$ cat config.mk
export PLATFORM = ihp-sg13g2
export DESIGN_NAME = cmp_vector_gen
export DESIGN_NICKNAME = d
export VERILOG_FILES = /design/src/rtl/comparator_sweep_checker_vector_gen.sv
export SDC_FILE = /design/constraint.sdc
export NUM_CORES = 1
export LEC_CHECK = 0
export BUFFER_PORTS_ARGS = -buffer_cell sg13g2_buf_1
export CAP_MARGIN = 20
export CORE_AREA = 22 22 85 88
export CTS_CLUSTER_SIZE = 8
export DETAILED_ROUTE_END_ITERATION = 6
export DIE_AREA = 0 0 107 110
export PLACE_DENSITY = 0.42
export RECOVER_POWER = 100
export SYNTH_ARGS = -nofsm -noshare
export SYNTH_HDL_FRONTEND = slang
export SYNTH_SLANG_ARGS = --single-unit
$ cat constraint.sdc
create_clock -name clk -period 2.2 [get_ports clk]
set_input_delay 0.22 -clock clk [delete_from_list [all_inputs] [get_ports clk]]
set_output_delay 0.22 -clock clk [all_outputs]
set_load 0.01 [all_outputs]
$ cat src/rtl/comparator_sweep_checker_vector_gen.sv
// Operand pair counter for the sweep: clear, advance, and a wrap strobe that
// fires on the advance that rolls the counter back to zero.
module cmp_vector_gen #(
  parameter int VEC_W = 8
) (
  input  logic             clk,
  input  logic             rst_n,
  input  logic             clr_i,
  input  logic             adv_i,
  output logic [VEC_W-1:0] vec_o,
  output logic             wrap_o
);

  logic [VEC_W-1:0] vec_q, vec_d;

  always_comb begin
    vec_d = vec_q;
    if (clr_i) begin
      vec_d = '0;
    end else if (adv_i) begin
      vec_d = vec_q + VEC_W'(1);
    end
  end

  always_ff @(posedge clk) begin
    if (!rst_n) begin
      vec_q <= '0;
    end else begin
      vec_q <= vec_d;
    end
  end

  assign vec_o  = vec_q;
  assign wrap_o = adv_i && !clr_i && (vec_q == '1);

endmodule

# == After elaboration in Yosys (flattened, before gate mapping) ==
# Index checks and enable logic that the tools add are counted.
# op_classes
n_addsub,1
n_eq_ne,1
bitwise_logic,1
reduce_logical,4
# ops
op,n
"8-bit by 1-bit adder with 8-bit output, second input constant",1
"8-bit == test, second input constant",1
1-bit logical AND,2
2-bit OR reduction,1
1-bit zero test,1
1-bit NOT,1
# totals
reg_bits,8
inputBits,4
out_inout_bits,9
word_cells,8

# == Logic depth before layout (Yosys ltp) ==
# Gate-level depths: netlist of run 1.
# depth
word_depth,3
depth_mapped,3
depth_no_buf,3

# == Least setup slack after synthesis of run 1 ==
# Ideal clock, no wire load.
# synth_timing
path_type,register -> output
start,"register vec_q[0], in the netlist vec_o[0]"
end,output wrap_o
arrival_ps,694
required_ps,1980
slack_ps,1286
path_stages_with_launch,4
n_path_buf,0
cell_sequence,dfrbpq_1 and4_2 nand2_1 nor3_1
# synth_between
elab_chain_len,2
# synth_rtl
item,line,source
"start, declared",14,"logic [VEC_W-1:0] vec_q, vec_d;"
"start signal, assigned",29,vec_q <= vec_d;
8-bit == test,34,assign wrap_o = adv_i && !clr_i && (vec_q == '1);
1-bit logical AND,34,
"end, declared",11,output logic wrap_o
# Every way passes these cells.

# == Worst setup path in the final report of run 1 ==
# Same ends and word-level chain as after synthesis.

==> results of run 1 <==
## cell families (layout without fill, tap and decap cells)
logic type / count (synthesis) / after routing / synth area share
other: 1 / 8 / 0.00985
muxes: 4 / 4 / 0.0985
DFF: 8 / 8 / 0.532
and+or+nand+nor: 24 / 24 / 0.281
xor gates and xnor gates: 4 / 4 / 0.0788
buffers and inverters: 0 / 15 / 0
## final cells by class
type                            instances  area (sq um)
Clock buffer                            3          27.2
Multi-Input combinational cell         32           336
Sequential cell                         8           392
Fill cell                             299          3140
Tie cell                                8          58.1
Timing Repair Buffer                   12          87.1
## power breakdown
group | switching (mW) | internal (mW)
clock network | 0.0285 | 0.0269
logic | 0.00599 | 0.00335
registers | 0.000812 | 0.197
## final timing paths
path	startpoint	endpoint	slack (ns)
setup reg to reg	vec_o[0]	vec_o[7]	1.34
setup / recovery	vec_o[0]	wrap_o	1.03
hold reg to reg	vec_o[2]	vec_o[2]	0.35
hold / removal	adv_i	vec_o[0]	0.31
## per-layer routing
metal | track usage | wire length, microns
Metal5 | 0 | 0
Metal4 | 0 | 0
Metal3 | 0.0318 | 601
Metal2 | 0.0388 | 680
## worst register-to-register path, stage delays in order (launching register included)
cell and delay [ns]:
dfrbpq_1 0.22, and4_1 0.25, nand3_1 0.13, mux2_1 0.15
## metrics by stage
step           worst slack (ns)  hold WS, ns   util  power (mW)
2_1_floorplan              1.29        0.342      -       0.207
4_1_cts                    1.03        0.303  0.223       0.266
3_3_place_gp               1.12        0.339  0.216       0.210
3_5_place_dp               1.12        0.343  0.216       0.210
6_report                   1.03        0.305  0.223       0.263
5_1_grt                   0.900        0.323  0.223       0.274
## placed cells by master (no fill, tap or decap)
cell type,instances
and2_1,4
and3_1,1
and4_1,1
buf_1,12
buf_2,3
dfrbpq_1,8
mux2_1,4
nand2_1,4
nand2b_1,1
nand3_1,3
nor2_1,8
nor2b_1,1
nor3_1,1
tiehi,8
xnor2_1,2
xor2_1,2
==> impl_metrics.env, run 1 <==
export IMPL_tritoncts="done"
export IMPL_drt_pass1_iterations=2
export IMPL_largest_reg_flops=8
export IMPL_seq_area_frac_synth=0.532
export IMPL_report_final_slew_viol_count=0
export IMPL_areaGrowthSynthToFinish_pct=22.2
export IMPL_critPathTopFamily="simple AND/OR/NAND/NOR gates"
export IMPL_synth_top_cell_area_share=0.532
export IMPL_rows=17
export IMPL_fanout_violations=0
export IMPL_cp_depth=4
export IMPL_fp_coreArea_sq_um=4040
export IMPL_crit_buf_inv=1
export IMPL_period_share=0.531
export IMPL_rsz0062_at_grt="false"
export IMPL_hold_viol_final=0
export IMPL_drtIter0Drc=20
export IMPL_start_util=0.182
export IMPL_ir_drop_uv=1700
export IMPL_die_w_microns=107
export IMPL_final_cells=63
export IMPL_crit_type="flip-flop to output port"
export IMPL_ios=13
export IMPL_routed_wl_microns=1280
export IMPL_path_cells="and4_1 > nand2_1 > nor3_1 > buf_1"
export IMPL_synthCells=41
export IMPL_vias_per_cell=4.65
export IMPL_p_leak_nw=196
export IMPL_cp_max_fo=5
export IMPL_status="complete, no violations"
export IMPL_grt_pass1_vias=341
export IMPL_cts_buffers=3
export IMPL_crit_required_ns=1.98
export IMPL_grt_pass1_wl_microns=2070
export IMPL_drc=0
export IMPL_max_stage_delay_ns=0.25
export IMPL_grt_ovfl_total=0
export IMPL_yosys_top_cells_count="dfrbpq_1, nor2_1, and2_1, mux2_1, nand2_1"
export IMPL_cts_buffer_depth=2
export IMPL_fin_setup_tns_ns=0
export IMPL_fmax_ghz=0.855
export IMPL_grt_use_total=0.0175
export IMPL_grt_max_degree=9
export IMPL_finalSetupViolCount=0
export IMPL_cp_arrival_ns=0.95
export IMPL_path_clk_slew_ns=0.04
export IMPL_nWellTaps=0
export IMPL_dpl_hpwl_microns=1080
export IMPL_synth_cell_types=14
export IMPL_cp_slowest_cell="and4_1"
export IMPL_gp_congestion=0.474
export IMPL_n_antenna_cell=0
export IMPL_nets=69
export IMPL_min_path_cells=3
export IMPL_die_h_microns=110
export IMPL_drtAntennaViolNets=0
export IMPL_insertion_delay_ns=0.15
export IMPL_cts_root_buf="buf_2"
export IMPL_yosys_register_bits=8
export IMPL_synth_area_sq_um=737
export IMPL_dp_cells=60
export IMPL_max_slew_worst_pin_slew_ns=0.205
export IMPL_htreeDepth=1
export IMPL_fin_area_sq_um=900
export IMPL_startpoint_type="flip-flop"
export IMPL_synth_area_leaders="dfrbpq_1, mux2_1, nor2_1"
export IMPL_syn_avg_cell_area_sq_um=18.0
export IMPL_hp_class="input pin to flip-flop"
export IMPL_reg2reg_depth=3
export IMPL_antenna_found_initial=0
export IMPL_synth_warnings=1
export IMPL_maxCapViolCount=0
export IMPL_powerDensity_nw_per_um2=293
export IMPL_ctsResizeCount=0
export IMPL_numPortBuffers=12
export IMPL_drive_above_1_share=0.0476
export IMPL_timing_final_crit_period_ns=1.17
export IMPL_slew_headroom=0.918
export IMPL_holdBufCountCts=0
export IMPL_crit_path_end_kind="output port"
export IMPL_clock_sinks=8
export IMPL_synth_top_cell_by_area="dfrbpq_1"
export IMPL_ys_flop_type="dfrbpq_1"
export IMPL_wl_per_cell_microns=20.3
export IMPL_place_area_sq_um=875
export IMPL_dr_total_vias=293
export IMPL_die_area_sq_um=11800
export IMPL_skew_ns=0.00251
export IMPL_postCtsSetupRepairBufs=0
(Power assumes the default switching activity.)
==> run 2: changes to the inputs <==
--- a/config.mk
+++ b/config.mk
@@ -11,7 +11,7 @@
 export CTS_CLUSTER_SIZE = 8
 export DETAILED_ROUTE_END_ITERATION = 6
 export DIE_AREA = 0 0 107 110
-export PLACE_DENSITY = 0.42
+export PLACE_DENSITY = 0.43
 export RECOVER_POWER = 100
 export SYNTH_ARGS = -nofsm -noshare
 export SYNTH_HDL_FRONTEND = slang
==> constraint.sdc (replaced) <==
create_clock -name clk -period 0.95 [get_ports clk]
set_input_delay 0.095 -clock clk [delete_from_list [all_inputs] [get_ports clk]]
set_output_delay 0.095 -clock clk [all_outputs]
set_load 0.01 [all_outputs]
==> run 2 against run 1 <==
Net effect: core utilization rose by 1.3 points; via count rose by 6.8%; register-to-register slack got worse by 1.3 ns; global-route usage rose by 0.081 points; count of clock-buffer cells in the layout did not move; power rose by 140%; worst setup slack got worse by 0.97 ns; critical path depth did not move.
==> impl_metrics.env, run 2 (synthesis gave the netlist of run 1 again) <==
export IMPL_layout_setup_ws_ns=0.0569
export IMPL_p_seq_frac=0.739
export IMPL_crit_type="flip-flop to flip-flop"
export IMPL_p_leak_nw=191
export IMPL_powerDensity_nw_per_um2=654
export IMPL_gp_congestion=0.474
export IMPL_p_int_mw=0.530
export IMPL_startpoint_type="flip-flop"
export IMPL_fmax_ghz=1.12
export IMPL_cts_buffer_depth=2
export IMPL_swShare=0.147
export IMPL_start_util=0.182
export IMPL_pwr_share_clk=0.219
export IMPL_status="complete, no violations"
export IMPL_drtIter0Drc=11
export IMPL_fp_coreArea_sq_um=4040
export IMPL_grt_ovfl_total=0
export IMPL_routed_wl_microns=1420
export IMPL_dp_cells=60
export IMPL_wl_per_cell_microns=21.2
export IMPL_power_net_switching_mw=0.0915
export IMPL_cts_root_buf="buf_2"
export IMPL_hold_viol_final=0
export IMPL_grt_use_total=0.0183
export IMPL_drt_pass1_iterations=3
export IMPL_grt_pass1_vias=322
export IMPL_crit_required_ns=0.99
export IMPL_combPwrFrac=0.042
export IMPL_die_area_sq_um=11800
export IMPL_hold_ws_ns=0.176
export IMPL_vias_per_cell=4.67
export IMPL_grt_max_degree=9
export IMPL_layout_common_cells="buf_1, nor2_1, tiehi"
export IMPL_die_w_microns=107
export IMPL_rows=17
export IMPL_timing_final_crit_period_ns=0.893
export IMPL_drc=0
export IMPL_ir_drop_uv=2170
export IMPL_dpl_hpwl_microns=1080
export IMPL_grt_pass1_wl_microns=2130
export IMPL_fin_setup_tns_ns=0
export IMPL_path_clk_slew_ns=0.05
export IMPL_finalSetupViolCount=0
export IMPL_crit_path_end_kind="flip-flop"
export IMPL_hp_class="input pin to flip-flop"
export IMPL_ios=13
export IMPL_cts_buffers=3
export IMPL_report_final_slew_viol_count=0
export IMPL_nets=73
export IMPL_period_share=0.940
export IMPL_maxCapViolCount=0
export IMPL_drive_above_1_share=0.164
export IMPL_place_ws_ns=0.0895
export IMPL_final_common_cell="buf_1"
export IMPL_slew_headroom=0.915
export IMPL_nWellTaps=0
export IMPL_n_antenna_cell=0
export IMPL_skew_ns=0.00371
export IMPL_largest_reg_flops=8
export IMPL_clock_sinks=8
export IMPL_drtAntennaViolNets=0
export IMPL_dr_total_vias=313
export IMPL_numPortBuffers=12
export IMPL_cp_max_fo=4
export IMPL_tritoncts="done"
export IMPL_insertion_delay_ns=0.15
export IMPL_areaGrowthSynthToFinish_pct=29.1
export IMPL_antenna_found_initial=0
export IMPL_final_cells=67
export IMPL_die_h_microns=110
export IMPL_cp_arrival_ns=0.94
export IMPL_holdBufCountCts=0
export IMPL_max_slew_worst_pin_slew_ns=0.214
export IMPL_rsz0062_at_grt="false"
export IMPL_htreeDepth=1
export IMPL_fanout_violations=0
run 2: final cells by class:
class / instances / area, sq um
fillers: 305 / 3090
flip-flops and latches: 8 / 399
multi-input cells: 32 / 348
repair buffers: 16 / 118
tie cells: 8 / 58.1
clock buffers: 3 / 27.2
run 2: per-layer routing:
| metal | wire (microns) | global-route usage | vias to the layer above |
|---|---|---|---|
| Metal5 | 0 | 0 | - |
| Metal4 | 8 | 0 | 0 |
| Metal3 | 558 | 0.0258 | 4 |
| Metal2 | 851 | 0.0502 | 122 |
| Metal1 | - | - | 187 |
run 2: metrics by stage:
stage	area [sq um]	power [mW]	util
finish	951	0.622	0.235
global route	951	0.649	0.235
CTS	918	0.626	0.227
detailed placement	875	0.488	0.216
global placement	875	0.488	0.216
floorplan	787	0.479	-
run 2: power groups by stage:
stage / sequential [mW] / combinational [mW] / clock [mW]
after detailed placement: 0.465 / 0.0222 / 0
after global routing: 0.458 / 0.0301 / 0.161
after global placement: 0.465 / 0.0224 / 0
after CTS: 0.459 / 0.0225 / 0.144
after floorplan: 0.466 / 0.0127 / 0
final: 0.460 / 0.0264 / 0.136
run 2: timing repair:
| action | in CTS | in global routing |
|---|---|---|
| setup buffers | 1 | 3 |
| gates resized for setup | 4 | 3 |
| setup endpoints to repair | 1 | 3 |
| pin swaps | 1 | 2 |
run 2: worst paths after layout:
check	start	endpoint	slack [ns]	depth (start not counted)
setup reg to reg	vec_o[0]	vec_o[7]	0.06	4
hold reg to reg	vec_o[2]	vec_o[2]	0.34	2
hold / removal	adv_i	vec_o[0]	0.18	3
setup / recovery	vec_o[0]	vec_o[7]	0.06	4
run 2: worst max-delay path: stages, from the launching register on:
cell	delay (ns)
dfrbpq_2	0.20
and4_2	0.19
buf_1	0.12
nand3_1	0.12
mux2_1	0.15
